### src/rtl/fle_frac_lut_cfg.sv
// Fracturable logic element: one K-input LUT, splittable into two (K-1)-input
// LUTs that share inputs, with two optional output registers. The configuration
// frame (mask plus mode bits) shifts in serially on the user clock.
module fle_frac_lut_cfg #(
   parameter int unsigned K = 4
) (
   input  logic         clk,
   input  logic         reset,
   input  logic         prog_en,
   input  logic         ccff_head,
   output logic         ccff_tail,
   input  logic         ce,
   input  logic [K-1:0] fle_in,
   output logic [1:0]   fle_out,
   output logic         cfg_valid
);

   localparam int unsigned M     = 2**K;
   localparam int unsigned CFG_W = M + 3;
   localparam int unsigned CNT_W = $clog2(CFG_W + 1);

   generate
      if (K < 3 || K > 6) begin : g_bad_k
         $error("fle_frac_lut_cfg: K must be in 3..6");
      end
   endgenerate

   logic [CFG_W-1:0] cfg;
   logic [CNT_W-1:0] cnt;
   logic [M-1:0]     mask;
   logic             frac;
   logic             bypass0;
   logic             bypass1;
   logic [K-1:0]     idx0;
   logic [K-1:0]     idx1;
   logic             lut0;
   logic             lut1;
   logic             ff0;
   logic             ff1;

   assign mask    = cfg[M-1:0];
   assign frac    = cfg[M];
   assign bypass0 = cfg[M+1];
   assign bypass1 = cfg[M+2];

   // Config chain: shift MSB-first while programming; tail is a register bit.
   always_ff @(posedge clk or negedge reset) begin
      if (!reset) begin
         cfg <= '0;
      end else if (prog_en) begin
         cfg <= {cfg[CFG_W-2:0], ccff_head};
      end
   end

   // Saturating shift counter; only reset clears it.
   always_ff @(posedge clk or negedge reset) begin
      if (!reset) begin
         cnt <= '0;
      end else if (prog_en && (cnt != CNT_W'(CFG_W))) begin
         cnt <= cnt + CNT_W'(1);
      end
   end

   // Mask lookup: in fractured mode the top input selects the mask half
   // per output, so lut1 always reads the upper half and lut0 the lower.
   always_comb begin
      idx0 = fle_in;
      idx1 = fle_in;
      if (frac) begin
         idx0 = {1'b0, fle_in[K-2:0]};
         idx1 = {1'b1, fle_in[K-2:0]};
      end
      lut0 = mask[idx0];
      lut1 = mask[idx1];
   end

   // User output registers: capture only in user mode with clock enable.
   always_ff @(posedge clk or negedge reset) begin
      if (!reset) begin
         ff0 <= 1'b0;
         ff1 <= 1'b0;
      end else if (!prog_en && ce) begin
         ff0 <= lut0;
         ff1 <= lut1;
      end
   end

   assign ccff_tail  = cfg[CFG_W-1];
   assign cfg_valid  = (cnt == CNT_W'(CFG_W)) && !prog_en;
   assign fle_out[0] = prog_en ? 1'b0 : (bypass0 ? lut0 : ff0);
   assign fle_out[1] = prog_en ? 1'b0 : (bypass1 ? lut1 : ff1);

endmodule

### config.mk
export PLATFORM = asap7
export DESIGN_NAME = fle_frac_lut_cfg
export DESIGN_NICKNAME = d
export VERILOG_FILES = /design/src/rtl/fle_frac_lut_cfg.sv
export SDC_FILE = /design/constraint.sdc
export NUM_CORES = 1
export LEC_CHECK = 0
export ABC_AREA = 1
export ABC_CLOCK_PERIOD_IN_PS = 300
export BUFFER_PORTS_ARGS = -buffer_cell BUFx2_ASAP7_75t_R
export CORE_ASPECT_RATIO = 0.8
export CORE_MARGIN = 1
export CORE_UTILIZATION = 30
export CORNER = WC
export CTS_BUF_LIST = BUFx8_ASAP7_75t_R BUFx16f_ASAP7_75t_R
export DETAILED_ROUTE_END_ITERATION = 7
export PLACE_DENSITY = 0.58
export SKIP_CTS_REPAIR_TIMING = 1
export SYNTH_ARGS = -nofsm -noshare
export SYNTH_HDL_FRONTEND = slang
export SYNTH_SLANG_ARGS = --single-unit
### constraint.sdc
# times in ps, capacitances in fF
create_clock -name clk -period 300 [get_ports clk]
set_input_delay 15 -clock clk [delete_from_list [all_inputs] [get_ports clk]]
set_output_delay 15 -clock clk [all_outputs]
set_load 2 [all_outputs]
== Yosys cells after proc, flatten, opt, wreduce, memory -nomap -nowiden ==
Cells that the tools add are included.

* Register bits: 26

* Reduce and logical (&&, ||, !) cells: 4
* Equality and inequality tests: 2
* Order comparisons: 2
* Add/subtract/negate cells: 1
* Muxes and demuxes: 10

{| class="wikitable"
|+ Operators with widths
! cell !! number
|-
| < comparator 4 x 5 -> 1 bit (second input constant) || 2
|-
| binary-select mux 1 bit (select 4 bit) || 2
|-
| two-way mux 4 bit || 2
|-
| two-way mux 1 bit || 6
|-
| adder 5 x 1 -> 5 bit (second input constant) || 1
|-
| equality test 5 bit (second input constant) || 1
|-
| inequality test 5 bit (second input constant) || 1
|-
| logical AND 1 bit || 3
|-
| zero test 1 bit || 1
|}

== Logic depth before layout (Yosys ltp) ==
Gate-level depths: netlist of run 1.

* Depth in word-level cells: 5
* Depth in mapped cells: 8
* Depth with buffers taken out: 7

== Worst setup path before layout of run 1 ==
OpenSTA, ideal clock, no wires.

* Path kind: register to register
* From: register cnt[0]
* To: register cnt[1]
* Arrival: 285.1 ps
* Setup time: 34.4 ps
* Stages on the path, launching flop included: 6
* Path slack: -19.5 ps
* Path buffers: 0
* Path through: DFFASRHQNx1 -> NOR2x1 -> AND2x2 -> AO21x1 -> NOR2x1 -> XNOR2x2

* Longest elaborated chain between the ends: 2

{| class="wikitable"
|+ RTL lines
! element !! line !! RTL
|-
| from (decl) || 29 || <nowiki>logic [CNT_W-1:0] cnt;</nowiki>
|-
| from (signal assigned) || 60 || <nowiki>cnt <= cnt + CNT_W'(1);</nowiki>
|-
| branches (longest 2 deep; another with adder 5 x 1 -> 5 bit) || n/a ||
|}

Parallel ways; which one is timed is not known.
A chain may end at the register's enable or synchronous reset.

== Final worst setup path of run 1 ==
* From: register cfg[7]
* To: output fle_out[1]

* Longest elaborated chain between the ends: 4

{| class="wikitable"
|+ RTL lines
! element !! line !! RTL
|-
| from (decl) || 28 || <nowiki>logic [CFG_W-1:0] cfg;</nowiki>
|-
| from (signal assigned) || 51 || <nowiki>cfg <= {cfg[CFG_W-2:0], ccff_head};</nowiki>
|-
| binary-select mux 1 bit (select 4 bit) || 74 || <nowiki>lut1 = mask[idx1];</nowiki>
|-
| two-way mux 1 bit (not written as such) || 74 ||
|-
| two-way mux 1 bit (2 in a row) || 91 || <nowiki>assign fle_out[1] = prog_en ? 1'b0 : (bypass1 ? lut1 : ff1);</nowiki>
|-
| to (decl) || 14 || <nowiki>output logic [1:0] fle_out,</nowiki>
|}

Every way passes these cells. The select of a mux whose other input is x is not followed.

==> results of run 1 <==
## layout make-up
cell class / instances / area (um^2)
fillers: 381 / 40.8
flip-flops and latches: 26 / 9.86
multi-input cells: 98 / 9.64
repair buffers: 48 / 3.75
well taps: 54 / 1.57
tie cells: 26 / 1.14
inverters: 24 / 1.11
clock buffers: 3 / 0.525
clock inverters: 1 / 0.0729
## through the flow
stage | setup TNS (ps) | setup slack (ps) | util | std cells
5_1_grt | -290 | -91.8 | 0.404 | 280
2_1_floorplan | -11.3 | -9.59 | - | 181
3_5_place_dp | -8.41 | -3.79 | 0.385 | 268
3_3_place_gp | -4.15 | -2.26 | 0.385 | 268
4_1_cts | -180 | -81.3 | 0.394 | 272
6_report | -215 | -77.4 | 0.404 | 280
## worst paths after layout
check	startpoint	cells past startpoint	end	slack, ps
hold / removal	reset	2	cfg[14]	-0.8
setup / recovery	cfg[7]	8	fle_out[1]	-77
setup reg to reg	cfg[7]	8	ff1	-25
hold reg to reg	ff1	2	ff1	107
min in group clk	ccff_head	3	cfg[0]	2
max in group asynchronous	reset	2	cfg[5]	255
## sequential cells by signal, summed over array words and instances, names as in the netlist
| register | flops |
|---|---|
| cfg | 19 |
| cnt | 5 |
| ff0 | 1 |
| ff1 | 1 |
## synth_stat cells (all sizes together)
cell type,count,share of area
AND3,3,0.012
OAI21,14,0.076
AO21,19,0.077
NAND2,6,0.024
OR4,1,0.0047
XNOR2,2,0.015
DFFASRHQN,26,0.46
TIEHI,1,0.0020
AND2,6,0.024
NOR2,34,0.14
XOR2,3,0.022
INV,24,0.052
OA21,2,0.0095
AOI21,8,0.043
BUF,7,0.040
## power breakdown
group | total [uW] | leakage (uW) | switching, uW | internal [uW]
logic | 110 | 0.171 | 49.2 | 60.5
clock network | 54.5 | 0.0110 | 26.6 | 27.9
registers | 105 | 0.0600 | 12.0 | 92.9
## cells by family after synthesis
family          count (synthesis)
flops                          26
simple gates                   50
compound gates                 43
buf+inv                        31
other cells                     1
xor+xnor                        5
## worst register-to-register path, stage delays in order (launching register included)
cell	delay [ps]
DFFASRHQNx1	96
INVx1	28
OAI21x1	19
OAI21x1	28
NOR2x1	30
OAI21x1	23
NAND2x1	22
BUFx2	34
AOI21x1	17
## layer usage
layer / vias up / share of wire / GRT usage
M1: 597 / - / -
M2: 791 / 0.46 / 0.103
M3: 34 / 0.47 / 0.0813
M4: 7 / 0.047 / 0.0159
M5: 0 / 0.022 / 0.00908
M6: 0 / 0 / 0
M7: - / 0 / 0
==> summary.md, run 1 <==
| Metric | Value |
|---|---|
| Worst Tran Pin Value | 187 ps |
| Vias in the first global route | 1348 |
| Dpl hpwl | 262 um |
| I/O pins | 13 |
| Commonest non-fill, non-tap cell in the layout | BUFx2 |
| DRT Pass-1 Iters | 2 |
| Max cap viols | 0 |
| Post-synthesis sequential area ratio | 0.459 |
| M3 routed WL | 169 um |
| Most frequent cells in the layout | BUFx2 (39), NOR2x1 (34), DFFASRHQNx1 (26), TIEHIx1 (26), INVx1 (21) |
| Worst-path maximum fanout | 2 |
| Die area | 110 um^2 |
| Post-synthesis compound-gate area fraction | 0.206 |
| Synth-to-Final Area Change | 28.7% |
| Max incr delay on CP | 96 ps |
| Worst Skew | 3.74 ps |
| CP Cell Sequence | INVx1, OAI21x1, OAI21x1, NOR2x1, OAI21x1, NAND2x1, AOI21x1, BUFx3 |
| Endpoints failing setup | 5 |
| CTS Sinks | 26 |
| Adder-Cell Fraction of Synth Area | 0 |
| Crit path launch type | flip-flop |
| Global-route wire length before repair | 609 um |
| Cells after Synth | 156 |
| Delay-heaviest family, CP | flip-flops |
| Global route overflow | 0 |
| Row count | 27 |
| DR WL/cell | 1.29 um |
| Antenna cells | 0 |
| Worst IR drop on VDD | 0.00270 V |
| RSZ-0062 raised after global routing | true |
| Fraction of layout cells with a size suffix above 1 | 0.305 |
| Core area | 68.5 um^2 |
| Die height | 9.57 um |
| Vias | 1429 |
| Detailed Route Iter0 Violations | 32 |
| # nets final | 236 |
| Max Slew Vio Count | 0 |
| Die Span X | 11.5 um |
| Final setup margin | -77.4 ps |
| Total track usage | 0.0431 |
| Num CTS Buffers | 3 |
| Via density | 5.10 |
| Final WL | 360 um |
| Min Hold Slack | -0.787 ps |
| Antenna Violating Nets Remaining | 0 |
| Status | complete, but fails checks |
| Minimum clock period after layout | 377 ps |
| Pwr Total | 269 uW |
| H-tree levels | 1 |
| CP Class | reg -> out |
| Hold crit path type | in -> async |
| Placed cell area | 26.4 um^2 |
| Avg Inst Size Synth | 0.138 um^2 |
| DRC viols | 0 |
| Leakage | 0.242 uW |
| Synth Register Bits | 26 |
| Slowest CP cell | DFFASRHQNx1 |
| Design Area, Final | 27.7 um^2 |
| Simple-gate portion of the synthesized area | 0.204 |
| Port buffer count | 12 |
| Largest net degree at the start of global routing | 34 |
| YS warnings | 1 |
| WP buf/inv | 2 |
| Skew-Pair Late Insertion Delay | 66 ps |
| Clock tree buffer depth | 2 |
| Clock root cell | BUFx8 |
| Initial Utilization | 0.314 |
| Distinct cells, synth | 20 |
| M4 Wirelength | 17 um |
| Cell mode on critical path | OAI21x1 |
| CP arrival | 362 ps |
| FMAX | 2650 MHz |
| Final period util | 1.26 |
| Final hold violation count | 3 |
| Critical Path Sink Type | primary output |
| Failing checks | hold timing, setup timing |
| Req. time, crit path | 285 ps |
| Slew headroom | 0.416 |
| Largest family of logic cells by synthesized area | compound AO/OA/AOI/OAI gates |
| CTS tree | done |
| Post-Syn Area | 21.5 um^2 |
| Post-route M2 wirelength | 165 um |
| Xor/xnor share of the synthesized area | 0.0373 |
| Worst-path clk slew | 29 ps |
| PwrDens | 9740 nW/um^2 |
| Gpl congestion | 0.495 |
Note: power is estimated with default switching activity, not from simulation.
==> inputs of run 2 (changes only) <==
- PLACE_DENSITY: 0.58 -> 0.49
- RECOVER_POWER: not set -> 25
==> run 2 against run 1 <==
Effect of this change:
- first-iteration DRC count decreased by 47%
- sequential share of layout area down 0.46 points
- largest cell class unchanged
- clock power increased by 11%
- total power grew 4.3%
- via count rose by 4.0%
- design area increased by 1.3%
- combinational power increased by 5%
- highest routed layer unchanged
- die area did not move
- the flow finishes with violations (setup timing)
- hold slack improved by 3.9 ps
- final cell count increased by 1.4%
==> summary.md, run 2 (same netlist as run 1, synthesis figures left out) <==
| Metric | Value |
|---|---|
| Port buffer count | 12 (unchanged) |
| Status | complete, but fails checks |
| Global-route wire length before repair | 629 um (+3.3%) |
| I/O pins | 13 (unchanged) |
| CP arrival | 356 ps (-7 ps) |
| R2R Setup Slk | -19 ps (+6 ps) |
| Total track usage | 0.0451 (+0.00203) |
| CTS Sinks | 26 (unchanged) |
| CTS tree | done |
| Hold crit path type | in -> async |
| Delay-heaviest family, CP | flip-flops |
| Endpoints failing setup | 7 (+2) |
| CP Cell Sequence | INVx1, OAI21x1, NOR2x1, NOR2x1, OAI21x1, NAND2x1, AOI21x1, BUFx3 |
| WP buf/inv | 2 (unchanged) |
| Minimum clock period after layout | 371 ps (-6.78 ps) |
| Final setup margin | -70.6 ps (+6.78 ps) |
| Min Hold Slack | 3.11 ps (+3.89 ps) |
| Fraction of layout cells with a size suffix above 1 | 0.326 (+0.0208) |
| Initial Utilization | 0.314 (unchanged) |
| DRC viols | 0 (unchanged) |
| Failing checks | setup timing |
| Critical Path Sink Type | primary output |
| Setup TNS | -199 ps (+15.8 ps) |
| Detailed Route Iter0 Violations | 17 (-47%) |
| CP Class | reg -> out |
| DR WL/cell | 1.34 um (+4.3%) |
| Final period util | 1.24 (-0.0226) |
| RSZ-0062 raised after global routing | true |
| Max incr delay on CP | 99 ps (+3 ps) |
| Max cap viols | 0 (unchanged) |
| Gpl congestion | 0.563 (+14%) |
| Core area | 68.5 um^2 (unchanged) |
| Skew-Pair Late Insertion Delay | 66 ps (about the same) |
| Worst Setup SP | cfg[12] |
| CP endpoint | fle_out[1] |
| Commonest non-fill, non-tap cell in the layout | BUFx2 |
| Row count | 27 (unchanged) |
| # nets final | 240 (+1.7%) |
| Slew headroom | 0.425 (+0.00905) |
| Num CTS Buffers | 3 (unchanged) |
| Crit path launch type | flip-flop |
| Synth-to-Final Area Change | 30.4% |
| FMAX | 2700 MHz (+1.8%) |
| Leakage | 0.248 uW (+2.7%) |
| Die area | 110 um^2 (unchanged) |
| Most frequent cells in the layout | BUFx2 (45), NOR2x1 (34), DFFASRHQNx1 (26), TIEHIx1 (26), INVx1 (19) |
| Via density | 5.23 (+2.5%) |
| Die height | 9.57 um (unchanged) |
| Final hold violation count | 0 (-3) |
| Max Slew Vio Count | 0 (unchanged) |
| Worst IR drop on VDD | 0.00223 V (-17%) |
| Antenna Violating Nets Remaining | 0 (unchanged) |
| Worst-path maximum fanout | 2 (unchanged) |
| Slowest CP cell | DFFASRHQNx1 |
| DRT Pass-1 Iters | 2 (unchanged) |
| Final WL | 381 um (+5.8%) |
| RR Startpoint | cfg[0] |
| Antenna cells | 0 (unchanged) |
| Die Span X | 11.5 um (unchanged) |
| PwrDens | 10000 nW/um^2 (+2.9%) |
| Worst-path clk slew | 27 ps (about the same) |
| Clock root cell | BUFx8 |
| Top Registers | cfg: 19 flops, cnt: 5 flops |
| Largest register FFs | 19 (unchanged) |
| Dpl hpwl | 273 um (+4.2%) |
| Worst Tran Pin Value | 184 ps (-2.90 ps) |
| Critical path depth in cells | 8 (unchanged) |
| Top reg by flops | cfg |
| Vias | 1486 (+4.0%) |
| Worst Skew | 3.15 ps (-0.591 ps) |
| Vias in the first global route | 1438 (+6.7%) |
| H-tree levels | 1 (unchanged) |
| R2r worst-path depth | 7 (-1) |
| Largest net degree at the start of global routing | 34 (unchanged) |
| Global route overflow | 0 (unchanged) |
| Clock tree buffer depth | 2 (unchanged) |
| Req. time, crit path | 285 ps (about the same) |
| RR Endpoint | ff1 |
run 2: cell types whose count changed in the layout (fill, tap and decap cells not counted), sizes merged:
cell,before,now
INV,25,24
BUF,51,56
run 2: final cells by class:
| class | count | area, um^2 |
|---|---|---|
| repair buffers | 52 | 3.98 |
| multi-input cells | 98 | 9.64 |
| well taps | 54 | 1.57 |
| fillers | 365 | 40.5 |
| tie cells | 26 | 1.14 |
| flip-flops and latches | 26 | 9.86 |
| clock buffers | 4 | 0.700 |
| inverters | 24 | 1.14 |
run 2: worst min path at each step:
stage / startpoint / endpoint / cells past startpoint
finish: reset / cfg[17] / 2
global placement: ccff_head / cfg[0] / 2
CTS: ccff_head / cfg[0] / 2
detailed placement: ccff_head / cfg[0] / 2
global route: ccff_head / cfg[0] / 3
floorplan: reset / cfg[0] / 0
run 2: where the power goes:
| group | total, uW | internal, uW | switching, uW |
|---|---|---|---|
| Sequential | 105 | 92.9 | 12.1 |
| Combinational | 115 | 62.9 | 52.3 |
| Clock | 60.3 | 35.5 | 24.8 |
run 2: metal layers:
| layer | vias to the layer above | part of all wire | track usage | wire, um |
|---|---|---|---|---|
| M1 | 605 | - | - | - |
| M2 | 827 | 0.44 | 0.0997 | 167 |
| M3 | 43 | 0.48 | 0.0880 | 181 |
| M4 | 11 | 0.058 | 0.0177 | 22 |
| M5 | 0 | 0.024 | 0.0146 | 9 |
| M6 | 0 | 0 | 0 | 0 |
| M7 | - | 0 | 0 | 0 |
run 2: per-stage QoR:
step | util | area, um^2 | power, uW | std cells | setup WS (ps)
2_1_floorplan | - | 22.6 | 180 | 181 | -9.59
3_3_place_gp | 0.385 | 26.3 | 206 | 268 | -4.02
3_5_place_dp | 0.385 | 26.3 | 209 | 268 | -5.34
4_1_cts | 0.395 | 27.0 | 270 | 272 | -82.1
5_1_grt | 0.409 | 28.0 | 291 | 284 | -86.8
6_report | 0.409 | 28.0 | 281 | 284 | -70.6
==> inputs of run 3 (changes only) <==
- ABC_AREA: 1 -> not set
==> run 3 against run 2 <==
Effect of this change:
- the run still ends with setup timing unresolved
- sequential share of layout area rose by 1.4 points
- combinational power is 11% lower
- clock skew barely moved
- wire length decreased by 1.3%
- area after synthesis fell by 2.0%
- fmax decreased by 10%
- critical path depth shrank 2
- die area is 1.6% lower
- via count is 2.5% lower
- register-to-register slack about the same
- critical path type unchanged
- critical endpoint is now fle_out[0]
- highest routed layer unchanged
==> summary.md, run 3 <==
| Metric | Value |
|---|---|
| Status | complete, but fails checks |
| Failing checks | setup timing |
| Die area | 108 um^2 (-1.6%) |
| Area taken by multi-input logic gates | 9.29 um^2 (-3.6%) |
| Total track usage | 0.0466 (+0.00147) |
| Most frequent cells in the layout | BUFx2 (39), NAND2x1 (27), DFFASRHQNx1 (26), TIEHIx1 (26), OA21x2 (25) |
| Leakage | 0.252 uW (+1.4%) |
| Top reg by flops | cfg |
| Global-route wire length before repair | 634 um (+0.79%) |
| Hold crit path type | in -> reg |
| Dpl hpwl | 279 um (+2.0%) |
| DRC viols | 0 (unchanged) |
| Endpoints failing setup | 5 (-2) |
| Core area | 68.1 um^2 (-0.57%) |
| H-tree levels | 1 (unchanged) |
| Slowest CP cell | DFFASRHQNx1 |
| Initial Utilization | 0.309 (-0.00440) |
| Gpl congestion | 0.564 (+0.21%) |
| Worst Skew | 3.14 ps (-0.00832 ps) |
| Global route overflow | 0 (unchanged) |
| Final WL | 376 um (-1.3%) |
| Port buffer count | 12 (unchanged) |
| Fraction of registers with async set/reset | 1.00 (unchanged) |
| Worst-path clk slew | 27 ps (about the same) |
| Largest net degree at the start of global routing | 27 (-21%) |
| CTS tree | done |
| Top Registers | cfg: 19 flops, cnt: 5 flops |
| Largest register FFs | 19 (unchanged) |
| M3 routed WL | 175 um (-3.3%) |
| Fraction of layout cells with a size suffix above 1 | 0.416 (+0.0898) |
| Distinct cells, synth | 21 (+5.0%) |
| Vias in the first global route | 1351 (-6.1%) |
| Post-synthesis sequential area ratio | 0.468 (+0.00920) |
| Max incr delay on CP | 93 ps (-6 ps) |
| I/O pins | 13 (unchanged) |
| PwrDens | 10100 nW/um^2 (+0.97%) |
| DR WL/cell | 1.40 um (+4.6%) |
| Req. time, crit path | 285 ps (about the same) |
| Final setup margin | -112 ps (-41.1 ps) |
| Die height | 9.50 um (-0.78%) |
| M4 Wirelength | 27 um (+23%) |
| Post-synth top flop | DFFASRHQNx1 |
| CP Class | reg -> out |
| RR Startpoint | cfg[9] |
| Clock tree buffer depth | 2 (unchanged) |
| RSZ-0062 raised after global routing | true |
| Min Hold Slack | 1.19 ps (-1.91 ps) |
| Detailed Route Iter0 Violations | 42 (+25) |
| Final hold violation count | 0 (unchanged) |
| CP arrival | 397 ps (+41 ps) |
| Pwr Total | 273 uW (-2.8%) |
| Synth Register Bits | 26 (unchanged) |
| Antenna cells | 0 (unchanged) |
| Post-Syn Area | 21.1 um^2 (-2.0%) |
| Setup TNS | -312 ps (-113 ps) |
| YS warnings | 1 (unchanged) |
| Synth top area share | 0.468 (+0.00920) |
| Synth top area cells | DFFASRHQNx1 (47%), OA21x2 (12%), NAND2x1 (11%) |
| Worst Setup SP | cfg[3] |
| Fillers | 359 (-1.6%) |
| Commonest cells in the netlist | NAND2x1 (27), DFFASRHQNx1 (26), OA21x2 (25) |
| Minimum clock period after layout | 412 ps (+41.1 ps) |
| Cells after Synth | 148 (-5.1%) |
| Commonest non-fill, non-tap cell in the layout | BUFx2 |
| Crit path launch type | flip-flop |
| Hold wc startpoint | ccff_head |
| CTS Sinks | 26 (unchanged) |
| Slew headroom | 0.434 (+0.00862) |
| Row count | 27 (unchanged) |
| Via density | 5.41 (+3.3%) |
| Worst-path maximum fanout | 4 (+2) |
| Vias | 1449 (-2.5%) |
| Num CTS Buffers | 3 (unchanged) |
| Avg Inst Size Synth | 0.142 um^2 (+3.3%) |
| WP buf/inv | 1 (-1) |
| # nets final | 224 (-6.7%) |
| Synth-to-Final Area Change | 28.0% |
| CP Cell Sequence | NAND2x1, OA21x2, AO22x1, OR3x1, OA221x2, BUFx6f |
| Antenna Violating Nets Remaining | 0 (unchanged) |
| Die Span X | 11.4 um (-0.81%) |
| Max Slew Vio Count | 0 (unchanged) |
| Critical Path Sink Type | primary output |
| Max cap viols | 0 (unchanged) |
| Register Area | 9.86 um^2 (unchanged) |
| Worst IR drop on VDD | 0.00267 V (+19%) |
| Delay-heaviest family, CP | compound AO/OA/AOI/OAI gates |
| Clock root cell | BUFx8 |
| Skew-Pair Late Insertion Delay | 65 ps (about the same) |
| Final period util | 1.37 (+0.137) |
| Synth area leader | DFFASRHQNx1 |
| FMAX | 2430 MHz (-10%) |
| Most common cell in the netlist | NAND2x1 |
| Worst Tran Pin Value | 181 ps (-2.76 ps) |
| Post-route M2 wirelength | 168 um (+0.60%) |
| DRT Pass-1 Iters | 3 (+1) |
[run 3: cell types whose count changed after synthesis, sizes merged, moves of 4 or more]
cell	before	now
AO21	19	8
AOI21	8	1
NAND2	6	27
NOR2	34	2
OA21	2	25
OA211	0	4
OAI21	14	0
OR3	0	8
[run 3: layer usage]
layer  GRT usage  vias to the layer above  share of wire
M4        0.0206                        7          0.072
M3        0.0852                       52           0.47
M1             -                      592              -
M5       0.00953                        0          0.013
M6             0                        0              0
M7             0                        -              0
M2         0.112                      798           0.45
[run 3: cell type report]
type                            count  area share
Sequential cell                    26       0.365
Multi-Input combinational cell     91       0.344
Timing Repair Buffer               44       0.126
Tap cell                           54      0.0584
Inverter                           23      0.0378
Clock buffer                        4      0.0259
Tie cell                           26      0.0422
[run 3: worst paths after layout]
check	cells past startpoint	to	slack (ps)
worst min-delay path	3	cfg[0]	1
worst min register to register	2	ff1	113
min in group asynchronous	2	cfg[16]	3
worst max-delay path	6	fle_out[0]	-112
max in group asynchronous	2	cfg[2]	259
worst max register to register	5	ff1	-20
[run 3: power by group]
part	total, uW	switching (uW)	internal, uW
clock	60.0	24.5	35.5
combinational	102	46.2	55.6
sequential	111	10.1	101
total	273	80.9	192
[run 3: metrics by stage]
| step | instance area (um^2) | std cells | util | setup WS (ps) |
|---|---|---|---|---|
| after floorplan | 22.2 | 173 | - | -14.3 |
| after global placement | 25.8 | 260 | 0.379 | -40.3 |
| after detailed placement | 25.8 | 260 | 0.379 | -40.5 |
| after CTS | 26.5 | 264 | 0.389 | -117 |
| after global routing | 27.0 | 268 | 0.396 | -126 |
| final | 27.0 | 268 | 0.396 | -112 |
[run 3: kinds of logic after synthesis]
family,count (synthesis),synth area share
flops,26,0.468
other cells,1,0.00208
simple gates,44,0.183
compound gates,45,0.242
xor+xnor,2,0.0152
buf+inv,30,0.0900
[run 3: worst min-delay path, cell delays in order]
cell    delay, ps
BUFx2          22
AND2x2         27
AO21x1         26
